--- src/rtl/irig_b_pkg.sv ---
// irig_b_pkg: symbol codes, frame length and FSM state encoding shared by the IRIG-B frame sync.
package irig_b_pkg;
   localparam logic [7:0] SYM_P     = 8'h70;
   localparam logic [7:0] SYM_0     = 8'h30;
   localparam logic [7:0] SYM_1     = 8'h31;
   localparam logic [7:0] SYM_IDLE  = 8'h00;
   localparam logic [6:0] FRAME_LEN = 7'd100;
   typedef enum logic [1:0] {HUNT, PREF1, LOCKED} state_t;
endpackage

--- src/rtl/irig_b_sym_sampler.sv ---
// irig_b_sym_sampler: symbol-period timing, mid-period symbol capture and idle (loss-of-signal) detection.
//   pll_c0, rst : clock, synchronous active-high reset
//   code        : incoming 8-bit symbol code
//   s_reg       : last captured symbol
//   s_vld       : one-cycle pulse when s_reg was just captured
//   los_hit     : idle counter has reached LOS_CYC
module irig_b_sym_sampler
   import irig_b_pkg::*;
#(
   parameter logic [31:0] CNT_10MS_MAX = 32'd1_249_999,
   parameter logic [31:0] SAMPLE_AT    = 32'd624_999,
   parameter logic [31:0] LOS_CYC      = 32'd2_500_000
) (
   input  logic       pll_c0,
   input  logic       rst,
   input  logic [7:0] code,
   output logic [7:0] s_reg,
   output logic       s_vld,
   output logic       los_hit
);
   logic [31:0] cnt_q, cnt_d, idle_q, idle_d;
   logic [7:0]  s_reg_q, s_reg_d;
   logic        s_vld_q, s_vld_d, idle, samp;
   // idle input holds the period counter at 0, so symbols re-align after every gap;
   // an idle code is never captured even if it lands on the sample point
   always_comb begin
      idle    = code == SYM_IDLE;
      samp    = cnt_q == SAMPLE_AT && !idle;
      cnt_d   = idle ? '0 : (cnt_q == CNT_10MS_MAX ? '0 : cnt_q + 32'd1);
      idle_d  = !idle ? '0 : (idle_q == LOS_CYC ? idle_q : idle_q + 32'd1);
      s_vld_d = samp;
      s_reg_d = samp ? code : s_reg_q;
   end
   always_ff @(posedge pll_c0) begin
      if (rst) begin
         cnt_q   <= '0;
         idle_q  <= '0;
         s_reg_q <= '0;
         s_vld_q <= 1'b0;
      end else begin
         cnt_q   <= cnt_d;
         idle_q  <= idle_d;
         s_reg_q <= s_reg_d;
         s_vld_q <= s_vld_d;
      end
   end
   assign s_reg   = s_reg_q;
   assign s_vld   = s_vld_q;
   assign los_hit = idle_q == LOS_CYC;
endmodule

--- src/rtl/irig_b_frame_sync.sv ---
// irig_b_frame_sync: acquires double-P frame lock, tracks symbol index 0..99 and emits decoder strobes.
//   pll_c0, rst      : clock, synchronous active-high reset
//   moni_b_code_out  : symbol code (P / '0' / '1' / idle / invalid)
//   err_clr          : clears err_cnt
//   sym_stb, sym_idx, sym_bit, bit_stb : per-symbol strobe, frame position, bit value, data-bit strobe
//   frame_start, frame_done            : accepted P at idx 0 / idx 99
//   locked, frame_err, los, err_cnt    : lock status, framing error, loss of signal, saturating error count
module irig_b_frame_sync
   import irig_b_pkg::*;
#(
   parameter logic [31:0] CNT_10MS_MAX = 32'd1_249_999,
   parameter logic [31:0] SAMPLE_AT    = 32'd624_999,
   parameter logic [31:0] LOS_CYC      = 32'd2_500_000
) (
   input  logic       pll_c0,
   input  logic       rst,
   input  logic [7:0] moni_b_code_out,
   input  logic       err_clr,
   output logic       sym_stb,
   output logic [6:0] sym_idx,
   output logic       sym_bit,
   output logic       bit_stb,
   output logic       frame_start,
   output logic       frame_done,
   output logic       locked,
   output logic       frame_err,
   output logic       los,
   output logic [7:0] err_cnt
);
   logic [7:0] s_reg, err_cnt_q, err_cnt_d;
   logic       s_vld, los_hit, is_p, is_0, is_1, exp_p, sym_ok;
   logic [6:0] idx_q, idx_d, nidx;
   state_t     state_q, state_d;
   logic       sym_stb_q, sym_stb_d, sym_bit_q, sym_bit_d, bit_stb_q, bit_stb_d;
   logic       frame_start_q, frame_start_d, frame_done_q, frame_done_d;
   logic       locked_q, locked_d, frame_err_q, frame_err_d, los_q, los_d;
   irig_b_sym_sampler #(
      .CNT_10MS_MAX(CNT_10MS_MAX),
      .SAMPLE_AT   (SAMPLE_AT),
      .LOS_CYC     (LOS_CYC)
   ) u_sampler (
      .pll_c0 (pll_c0),
      .rst    (rst),
      .code   (moni_b_code_out),
      .s_reg  (s_reg),
      .s_vld  (s_vld),
      .los_hit(los_hit)
   );
   assign is_p   = s_reg == SYM_P;
   assign is_0   = s_reg == SYM_0;
   assign is_1   = s_reg == SYM_1;
   assign nidx   = idx_q == FRAME_LEN - 7'd1 ? '0 : idx_q + 7'd1;
   // position identifiers sit at idx 0 and every idx ending in 9
   assign exp_p  = nidx == '0 || 7'(nidx % 7'd10) == 7'd9;
   assign sym_ok = exp_p ? is_p : (is_0 || is_1);
   always_comb begin
      state_d       = state_q;
      idx_d         = idx_q;
      locked_d      = locked_q;
      sym_bit_d     = sym_bit_q;
      sym_stb_d     = 1'b0;
      bit_stb_d     = 1'b0;
      frame_start_d = 1'b0;
      frame_done_d  = 1'b0;
      frame_err_d   = 1'b0;
      los_d         = 1'b0;
      if (los_hit && state_q != HUNT) begin
         los_d    = 1'b1;
         locked_d = 1'b0;
         state_d  = HUNT;
      end else if (s_vld) begin
         sym_stb_d = 1'b1;
         sym_bit_d = is_1;
         if (state_q == HUNT) begin
            state_d = is_p ? PREF1 : HUNT;
         end else if (state_q == PREF1) begin
            state_d       = is_p ? LOCKED : HUNT;
            locked_d      = is_p;
            idx_d         = is_p ? '0 : idx_q;
            frame_start_d = is_p;
         end else if (sym_ok) begin
            idx_d         = nidx;
            bit_stb_d     = !exp_p;
            frame_start_d = nidx == '0;
            frame_done_d  = nidx == FRAME_LEN - 7'd1;
         end else begin
            frame_err_d = 1'b1;
            locked_d    = 1'b0;
            state_d     = HUNT;
         end
      end
      err_cnt_d = err_clr ? '0 : (frame_err_d && err_cnt_q != 8'hFF) ? err_cnt_q + 8'd1 : err_cnt_q;
   end
   always_ff @(posedge pll_c0) begin
      if (rst) begin
         state_q       <= HUNT;
         idx_q         <= '0;
         err_cnt_q     <= '0;
         sym_stb_q     <= 1'b0;
         sym_bit_q     <= 1'b0;
         bit_stb_q     <= 1'b0;
         frame_start_q <= 1'b0;
         frame_done_q  <= 1'b0;
         locked_q      <= 1'b0;
         frame_err_q   <= 1'b0;
         los_q         <= 1'b0;
      end else begin
         state_q       <= state_d;
         idx_q         <= idx_d;
         err_cnt_q     <= err_cnt_d;
         sym_stb_q     <= sym_stb_d;
         sym_bit_q     <= sym_bit_d;
         bit_stb_q     <= bit_stb_d;
         frame_start_q <= frame_start_d;
         frame_done_q  <= frame_done_d;
         locked_q      <= locked_d;
         frame_err_q   <= frame_err_d;
         los_q         <= los_d;
      end
   end
   assign sym_stb     = sym_stb_q;
   assign sym_idx     = idx_q;
   assign sym_bit     = sym_bit_q;
   assign bit_stb     = bit_stb_q;
   assign frame_start = frame_start_q;
   assign frame_done  = frame_done_q;
   assign locked      = locked_q;
   assign frame_err   = frame_err_q;
   assign los         = los_q;
   assign err_cnt     = err_cnt_q;
endmodule

--- config.mk ---
export PLATFORM = asap7
export DESIGN_NAME = irig_b_frame_sync
export DESIGN_NICKNAME = d
export VERILOG_FILES = /design/src/rtl/irig_b_pkg.sv /design/src/rtl/irig_b_sym_sampler.sv /design/src/rtl/irig_b_frame_sync.sv
export SDC_FILE = /design/constraint.sdc
export NUM_CORES = 1
export LEC_CHECK = 0
export BUFFER_PORTS_ARGS = -buffer_cell BUFx2_ASAP7_75t_R
export CORE_MARGIN = 2
export CORE_UTILIZATION = 60
export CORNER = BC
export DETAILED_ROUTE_END_ITERATION = 6
export GPL_ROUTABILITY_DRIVEN = 0
export GPL_TIMING_DRIVEN = 1
export PLACE_DENSITY = 0.84
export SYNTH_ARGS = -nofsm -noshare
export SYNTH_HDL_FRONTEND = slang
export SYNTH_HIERARCHICAL = 1
export SYNTH_MINIMUM_KEEP_SIZE = 0
export SYNTH_SLANG_ARGS = --single-unit
--- constraint.sdc ---
# times in ps, capacitances in fF
create_clock -name pll_c0 -period 395 [get_ports pll_c0]
set_clock_uncertainty 20 [all_clocks]
set_input_delay 39.5 -clock pll_c0 [delete_from_list [all_inputs] [get_ports pll_c0]]
set_output_delay 39.5 -clock pll_c0 [all_outputs]
set_load 5 [all_outputs]
==> metrics.cfg, run 1 <==
[run_status]
outcome = finished, final reports clean

[sta]
fmaxAchievable_mhz = 2890
setup_total_negative_slack_ps = 0
timing.slew.headroom_pct = 52.9
grt_setup_unrepaired = false
worstMarginPinSlew_ps = 151
finalMaxSlewViolations = 0
setup-violations-final = 0
post-route-period-util_pct = 87.6
finalWorstPathRequiredPeriod_ps = 346
finalHoldViolations = 0

[worst_setup_path]
worst_path_largest_cell_delay_ps = 65
cp.required_ps = 417
worst-path-max-fanout = 11
cpLargestDelayFamily = simple AND/OR/NAND/NOR gates
slowest_stage = DFFHQNx1_ASAP7_75t_R
path_buf_inv = 0
critPathLaunchType = flop
endpoint_kind = flop
crit_chain = OR4x1, OR4x1, AND4x2, OA211x2, AO22x2, AND3x1, OR3x1, NAND2x1, OA211x2
cp.arrival_ps = 368
worstSetupPathType = reg -> reg

[clock_tree]
count_of_hold_buffers_inserted_by_post_cts_repair = 11
post_cts_resize_count = 0
post_cts.repair.setup_buffers = 0
cts_tree = done
cts.sinks = 98
clk_transition_reported_paths_ps = 21
tritoncts.num_buffers = 9
cts-htree-levels = 3
clock_insertion_delay_at_the_later_pin_of_the_skew_report_ps = 49
cts-root-buf = BUFx4_ASAP7_75t_R
cts.path.max_buffers = 2

[layout]
num-fill-cells = 668
area.sequential_um2 = 28.6
layout-area-overhead-vs-synth_pct = 5.89
antenna-diode-count = 0
post_route_cells_drive_above_1_share_pct = 30.9
multiInputGateArea_um2 = 46.1
reg_top3 = u_sampler/cnt_q (32), u_sampler/idle_q (32)
nets = 665

[yosys]
synthDistinctLibCells = 44
synth_top_cells_by_area = DFFHQNx1_ASAP7_75t_R (36%), AND3x1_ASAP7_75t_R (6.7%), OR4x1_ASAP7_75t_R (4.7%)
synth.top_cell.area_share_pct = 35.7
post_synth_most_frequent_cells = DFFHQNx1_ASAP7_75t_R (98), AND3x1_ASAP7_75t_R (61), INVx1_ASAP7_75t_R (56), AND2x2_ASAP7_75t_R (40), NAND2x1_ASAP7_75t_R (39)
post-synth-top-area-cell = DFFHQNx1_ASAP7_75t_R
synth.yosys.warnings = 33
netlist_area_um2 = 80.0
syn-num-nets = 635
synth-seq-cells = 98
asyncSetResetFlopFracSynth_pct = 0
synthCells = 624
postSynthAreaPerCell_um2 = 0.128
yosys.cell_count.top_type = DFFHQNx1_ASAP7_75t_R
yosys_most_used_dff = DFFHQNx1_ASAP7_75t_R
synth-seq-area-share_pct = 35.7

[routing]
detail_route.drc_violations = 0
final_antenna_net_count = 0
detailroute.wirelength.m4_um = 127
m2_routed_length_um = 558
post_drt_via_cell_ratio = 7.83
wirelength_mm = 1.45
count_of_vias_placed_by_the_detailed_router = 5799
drtIter0Drc = 182
routed_length_on_m3_um = 739
drt_pre_antenna_iters = 4
wire_per_inst_um = 1.96

[placed_design]
port_buffers = 33
dpl.hpwl_mm = 1.09

[run]
max_cap_viol_count = 0

[floorplan]
design.portCount = 34
dieArea_um2 = 242
die_w_um = 15.5
die_y_um = 15.5
num_rows = 42
coreArea_um2 = 130
initial_utilization_pct = 61.6

[grt]
grt.total_usage_pct = 7.22
grt_remaining_overflow = 0
grt_pass1_wl_mm = 2.40
grt_max_degree = 33
grt_pass1_vias = 5228

[min_path]
hold_path.class = in -> reg

[power_and_ir_drop]
cellLeakagePower_uw = 0.0543
pwrdens_nw_per_um2 = 7000
design_power_uw = 592
vdd_drop_max_v = 0.00294

## worst min-delay path, delay by kind of cell
family	cells	cell delay, ps
buffers and inverters	2	24
AO/OA/AOI/OAI	1	21
## cell type report
class	count	share of cell area [%]
repair buffers	48	4.20
well taps	84	2.89
flip-flops and latches	98	33.8
inverters	58	3.05
multi-input cells	439	54.5
clock buffers	12	1.39
clock inverters	2	0.207
## report_power, final
part	internal (uW)	switching, uW	total, uW
sequential	373	2.31	375
combinational	11.9	13.3	25.2
clock	70.7	121	192
## cell families after synthesis
group,after synthesis,synth area share [%]
xor+xnor,16,3.21
simple gates,300,35.4
buf+inv,87,6.55
compound gates,123,19.1
flops,98,35.7
## layout by cell type, fill, tap and decap left out, types with 5 or more instances in the layout
master	count
AND4x1_ASAP7_75t_R	18
XOR2x2_ASAP7_75t_R	12
BUFx2_ASAP7_75t_R	46
DFFHQNx1_ASAP7_75t_R	98
AND3x1_ASAP7_75t_R	61
OR3x1_ASAP7_75t_R	32
OA21x2_ASAP7_75t_R	11
OA211x2_ASAP7_75t_R	31
NOR2x1_ASAP7_75t_R	19
NAND2x1_ASAP7_75t_R	39
AO21x1_ASAP7_75t_R	23
OR4x1_ASAP7_75t_R	37
BUFx4_ASAP7_75t_R	9
OA31x2_ASAP7_75t_R	5
INVx1_ASAP7_75t_R	56
AND2x2_ASAP7_75t_R	40
AO31x2_ASAP7_75t_R	6
OR2x2_ASAP7_75t_R	19
OR5x1_ASAP7_75t_R	11
AND5x1_ASAP7_75t_R	11
OAI21x1_ASAP7_75t_R	26
## metal layers
metal,vias up,part of all wire (%),global-route usage (%)
M3,337,51,15.0
M5,0,1.9,1.68
M6,0,0,0
M4,31,8.7,2.11
M2,3109,38,16.0
M1,2322,-,-
M7,-,0,0
## stage by stage
step / hold slack, ps / std cells / worst slack (ps) / utilization (%) / area (um2)
final: 2.49 / 741 / 48.8 / 65.2 / 84.7
after global routing: 0.560 / 741 / 42.0 / 65.2 / 84.7
after CTS: 1.78 / 741 / 51.9 / 65.2 / 84.7
after detailed placement: 18.6 / 716 / 48.9 / 63.6 / 82.5
after global placement: 18.5 / 716 / 53.2 / 63.6 / 82.5
after floorplan: 14.2 / 624 / 75.4 / - / 80.0
## worst paths after layout
kind	startpoint	end	slack, ps	cells after the start
worst min-delay path	moni_b_code_out[0]	u_sampler/s_reg[0]	2	3
worst min register to register	u_sampler/idle_q[28]	u_sampler/idle_q[28]	19	1
worst max register to register	sym_idx[3]	err_cnt[4]	49	9
worst max-delay path	sym_idx[3]	err_cnt[4]	49	9
Power figures use the tool's default switching activity.
==> run 2, diff against run 1 <==
==> constraint.sdc (replaced) <==
# times in ps, capacitances in fF
create_clock -name pll_c0 -period 355 [get_ports pll_c0]
set_clock_uncertainty 20 [all_clocks]
set_input_delay 35.5 -clock pll_c0 [delete_from_list [all_inputs] [get_ports pll_c0]]
set_output_delay 35.5 -clock pll_c0 [all_outputs]
set_load 5 [all_outputs]
==> run 2 against run 1 <==
  * Maximum frequency grew 2.3%
  * Hold slack better by 1.1 ps
  * Die area unchanged
  * Register-to-register slack worse by 32 ps
  * Flip-flop and latch count stayed put
  * Critical endpoint unchanged
  * Sequential share of layout area fell by 0.66 points
  * Cell count grew 2.0%
  * Clock-buffer cell count fell by 1
==> metrics.cfg, run 2 (synthesis results as in run 1) <==
[run_status]
outcome = finished, final reports clean

[worst_setup_path]
worstSetupPathType = reg -> reg
worstReg2RegEnd = err_cnt[4]
worst_path_largest_cell_delay_ps = 57
worst-path-max-fanout = 9
crit_chain = OR4x1, OR4x1, AND4x2, OA211x2, AO22x2, AND3x1, OR3x1, NAND2x1, OA211x2
rr_startpoint = sym_idx[3]
cp.required_ps = 377
slowest_stage = DFFHQNx1_ASAP7_75t_R
critPathLaunchType = flop
cpLargestDelayFamily = simple AND/OR/NAND/NOR gates
path_buf_inv = 0
reg2reg_slack_ps = 17
cp.arrival_ps = 360
endpoint_kind = flop
r2r_cells = 9

[power_and_ir_drop]
cellLeakagePower_uw = 0.0559
pwrdens_nw_per_um2 = 8040
vdd_drop_max_v = 0.00304

[clock_tree]
clock_insertion_delay_at_the_later_pin_of_the_skew_report_ps = 50
cts.sinks = 98
tritoncts.num_buffers = 9
post_cts.repair.setup_buffers = 0
post_cts_resize_count = 0
cts-htree-levels = 3
cts_tree = done
clk_transition_reported_paths_ps = 23
cts-root-buf = BUFx4_ASAP7_75t_R
cts.path.max_buffers = 2

[floorplan]
num_rows = 42
dieArea_um2 = 242
initial_utilization_pct = 61.6
die_w_um = 15.5
coreArea_um2 = 130
die_y_um = 15.5
design.portCount = 34

[routing]
drt_pre_antenna_iters = 4
count_of_vias_placed_by_the_detailed_router = 5917
wire_per_inst_um = 1.96
drtIter0Drc = 238
post_drt_via_cell_ratio = 7.83
wirelength_mm = 1.48
detail_route.drc_violations = 0
final_antenna_net_count = 0

[grt]
grt_remaining_overflow = 0
grt_pass1_wl_mm = 2.45
grt_pass1_vias = 5336
grt_max_degree = 33
grt.total_usage_pct = 7.29

[sta]
post-route-period-util_pct = 95.3
setup_total_negative_slack_ps = 0
worstMarginPinSlew_ps = 79.2
finalHoldViolations = 0
finalMaxSlewViolations = 0
grt_setup_unrepaired = false
fmaxAchievable_mhz = 2950
setup-violations-final = 0
timing.slew.headroom_pct = 75.3
finalWorstPathRequiredPeriod_ps = 338

[layout]
layout_commonest_cell = DFFHQNx1_ASAP7_75t_R
post_route_cells_drive_above_1_share_pct = 32.4
final_util_pct = 66.5
reg_top3 = u_sampler/cnt_q (32), u_sampler/idle_q (32)
nets = 680
final_cell_mix = DFFHQNx1_ASAP7_75t_R (98), AND3x1_ASAP7_75t_R (61), INVx1_ASAP7_75t_R (56)
num-fill-cells = 668
antenna-diode-count = 0
layout-area-overhead-vs-synth_pct = 8.00

[run]
max_cap_viol_count = 0

[min_path]
timing.hold.worst_path_depth = 4
hold_end = sym_idx[5]
holdCritStartpoint = rst
hold_path.class = in -> reg

[placed_design]
port_buffers = 33
dpl.hpwl_mm = 1.09

[run 2: cell types whose count changed in the layout (fill, tap and decap cells not counted), sizes merged]
cell / before / now
CKINVDC: 0 / 1
BUF: 60 / 74
[run 2: how the worst max path moves through the flow]
stage | startpoint | endpoint | slack [ps] | depth (start not counted)
3_5_place_dp | sym_idx[3] | err_cnt[4] | 19 | 9
5_1_grt | sym_idx[3] | err_cnt[3] | 12 | 9
6_report | sym_idx[3] | err_cnt[4] | 17 | 9
4_1_cts | sym_idx[3] | err_cnt[4] | 22 | 9
3_3_place_gp | sym_idx[3] | err_cnt[4] | 22 | 9
2_1_floorplan | sym_idx[6] | err_cnt[7] | 35 | 9
[run 2: metrics by stage]
| step | hold slack, ps | total power (uW) | std cells | cell area, um2 | setup slack, ps |
|---|---|---|---|---|---|
| final | 3.57 | 694 | 756 | 86.4 | 16.5 |
| after floorplan | 10.2 | 455 | 624 | 80.0 | 35.4 |
| after detailed placement | 19.0 | 460 | 723 | 83.1 | 18.7 |
| after global placement | 18.8 | 460 | 723 | 83.1 | 22.2 |
| after global routing | 1.73 | 708 | 756 | 86.4 | 12.3 |
| after CTS | 1.25 | 695 | 756 | 86.4 | 22.0 |
[run 2: what timing repair did]
item,4_1_cts,5_1_grt
setup endpoints to repair,0,0
endpoints found under the hold margin,13,0
hold buffers,19,0
[run 2: layout make-up]
class,instances,area [um2],area share (%)
Multi-Input combinational cell,439,46.1,53.4
Sequential cell,98,28.6,33.1
Timing Repair Buffer,63,4.75,5.50
Inverter,58,2.58,2.99
Tap cell,84,2.45,2.84
Clock buffer,11,1.39,1.60
Clock inverter,3,0.467,0.540
[run 2: report_power, final]
group	switching [uW]	internal, uW
sequential	2.62	415
combinational	15.7	15.1
clock	142	105
[run 2: worst register-to-register path: cells and delay by family, from the launching register on]
family | cells | stage delay (ps)
AOI/OAI and AO/OA | 3 | 74
DFF | 1 | 57
and+or+nand+nor | 6 | 181
[run 2: layer usage]
layer / routed length (um) / part of all wire, % / GRT usage, % / up-vias
M6: 0 / 0 / 0.0252 / 2
M5: 19 / 1.3 / 1.37 / 2
M4: 135 / 9.1 / 1.77 / 26
M7: 2 / 0.14 / 0.117 / -
M1: - / - / - / 2352
M2: 579 / 39 / 16.9 / 3173
M3: 745 / 50 / 15.0 / 362
==> run 3, diff against run 2 <==
--- a/config.mk
+++ b/config.mk
@@ -11,7 +11,7 @@
 export CORNER = BC
 export DETAILED_ROUTE_END_ITERATION = 6
 export GPL_ROUTABILITY_DRIVEN = 0
-export GPL_TIMING_DRIVEN = 1
+export GPL_TIMING_DRIVEN = 0
 export PLACE_DENSITY = 0.84
 export SYNTH_ARGS = -nofsm -noshare
 export SYNTH_HDL_FRONTEND = slang
==> run 3 against run 2 <==
  * Sequential power about the same
  * Flip-flop and latch count unchanged
  * Global-route usage up 0.49 points
  * Register-to-register slack about the same
  * Cell count up 2.5%
  * First-iteration DRC count up 17%
  * Via count up 3.2%
==> metrics.cfg, run 3 (synthesis results as in run 1) <==
[sta]
fmaxAchievable_mhz = 2940
setup-violations-final = 0
worstMarginPinSlew_ps = 56.0
finalMaxSlewViolations = 0
finalWorstPathRequiredPeriod_ps = 340
fin_ws_ps = 15.1
hold_slack_ps = 2.17
setup_total_negative_slack_ps = 0
post-route-period-util_pct = 95.7
grt_setup_unrepaired = false
timing.slew.headroom_pct = 82.5
finalHoldViolations = 0

[worst_setup_path]
cp.arrival_ps = 362
rr_startpoint = sym_idx[1]
r2r_cells = 10
critPathLaunchType = flop
worstSetupPathType = reg -> reg
reg2reg_slack_ps = 15
cp.required_ps = 377
endpoint_kind = flop
worstReg2RegEnd = err_cnt[7]
worst-path-max-fanout = 10

[grt]
grt_remaining_overflow = 0
grt_max_degree = 17
grt_pass1_vias = 5563
grt_pass1_wl_mm = 2.59
grt.total_usage_pct = 7.78

[layout]
layout_commonest_cell = DFFHQNx1_ASAP7_75t_R
num-fill-cells = 659
final_cells = 775
nets = 698
reg_top3 = u_sampler/cnt_q (32), u_sampler/idle_q (32)
antenna-diode-count = 0
final_cell_mix = DFFHQNx1_ASAP7_75t_R (98), BUFx2_ASAP7_75t_R (69), AND3x1_ASAP7_75t_R (61)
layout-area-overhead-vs-synth_pct = 11.2
post_route_cells_drive_above_1_share_pct = 34.3

[min_path]
hold_end = sym_idx[5]
timing.hold.worst_path_depth = 4
hold_path.class = in -> reg
holdCritStartpoint = rst

[run_status]
outcome = finished, final reports clean

[clock_tree]
cts.path.max_buffers = 2
cts-htree-levels = 3
cts-root-buf = BUFx4_ASAP7_75t_R
cts_tree = done
tritoncts.num_buffers = 9
clk_transition_reported_paths_ps = 22
cts.sinks = 98
clock_insertion_delay_at_the_later_pin_of_the_skew_report_ps = 50

[routing]
final_antenna_net_count = 0
wirelength_mm = 1.59
count_of_vias_placed_by_the_detailed_router = 6104
post_drt_via_cell_ratio = 7.88
detail_route.drc_violations = 0
drtIter0Drc = 279
drt_pre_antenna_iters = 6
wire_per_inst_um = 2.05

[floorplan]
design.portCount = 34
initial_utilization_pct = 61.6
die_w_um = 15.5
coreArea_um2 = 130
num_rows = 42
dieArea_um2 = 242
die_y_um = 15.5

[run]
max_cap_viol_count = 0

[placed_design]
dpl.hpwl_mm = 1.14
number_of_cells_in_the_design_after_placement = 741
dpl_worst_slack_ps = 17.2
port_buffers = 33

[power_and_ir_drop]
vdd_drop_max_v = 0.00408
pwrdens_nw_per_um2 = 8800
design_power_uw = 782
cellLeakagePower_uw = 0.0593

-- run 3: routing by layer --
| layer | vias up | global-route usage (%) | wire (um) |
|---|---|---|---|
| M2 | 3287 | 18.2 | 609 |
| M1 | 2389 | - | - |
| M5 | 0 | 1.40 | 21 |
| M7 | - | 0 | 0 |
| M4 | 29 | 1.79 | 146 |
| M3 | 399 | 16.0 | 810 |
| M6 | 0 | 0 | 0 |
-- run 3: repair_timing --
| item | in CTS | in global routing |
|---|---|---|
| endpoints found under the hold margin | 13 | 0 |
| gates resized for setup | 0 | 0 |
| setup buffers | 0 | 0 |
| hold buffers | 19 | 0 |
-- run 3: critical path, cell delays in order, from the launching register on --
cell and delay (ps):
DFFHQNx1_ASAP7_75t_R 41, BUFx6f_ASAP7_75t_R 19, OR4x1_ASAP7_75t_R 38, OR4x1_ASAP7_75t_R 32, AND4x2_ASAP7_75t_R 17, OA211x2_ASAP7_75t_R 26, AO22x2_ASAP7_75t_R 25, AOI221x1_ASAP7_75t_R 28
OA31x2_ASAP7_75t_R 35, AND5x1_ASAP7_75t_R 30, OA21x2_ASAP7_75t_R 16
-- run 3: metrics by stage --
stage               cell area, um2  utilization [%]
finish                        88.9             68.5
global route                  88.9             68.5
CTS                           88.9             68.5
detailed placement            84.8             65.3
global placement              84.8             65.3
floorplan                     80.0                -
-- run 3: final cells by class --
class / count / area, um2 / share of cell area (%)
clock inverter: 2 / 0.423 / 0.475
sequential: 98 / 28.6 / 32.1
timing repair buffer: 52 / 3.79 / 4.26
multi-input combinational: 439 / 46.1 / 51.9
inverter: 58 / 2.58 / 2.90
tap: 84 / 2.45 / 2.75
clock buffer: 13 / 2.30 / 2.59
buffer: 29 / 2.65 / 2.98
-- run 3: how the worst max path moves through the flow --
stage	startpoint	to	slack (ps)	cells after the start
6_report	sym_idx[1]	err_cnt[7]	15	10
5_1_grt	sym_idx[1]	err_cnt[7]	10	10
4_1_cts	sym_idx[1]	err_cnt[7]	19	10
3_5_place_dp	sym_idx[1]	err_cnt[7]	17	10
3_3_place_gp	sym_idx[2]	err_cnt[7]	21	10
2_1_floorplan	sym_idx[6]	err_cnt[7]	35	9
-- run 3: power by group --
group / internal, uW / total (uW) / switching (uW) / leakage [uW]
combinational: 16.4 / 33.6 / 17.1 / 0.0409
clock: 182 / 333 / 151 / 0.00227
sequential: 414 / 416 / 1.78 / 0.0162
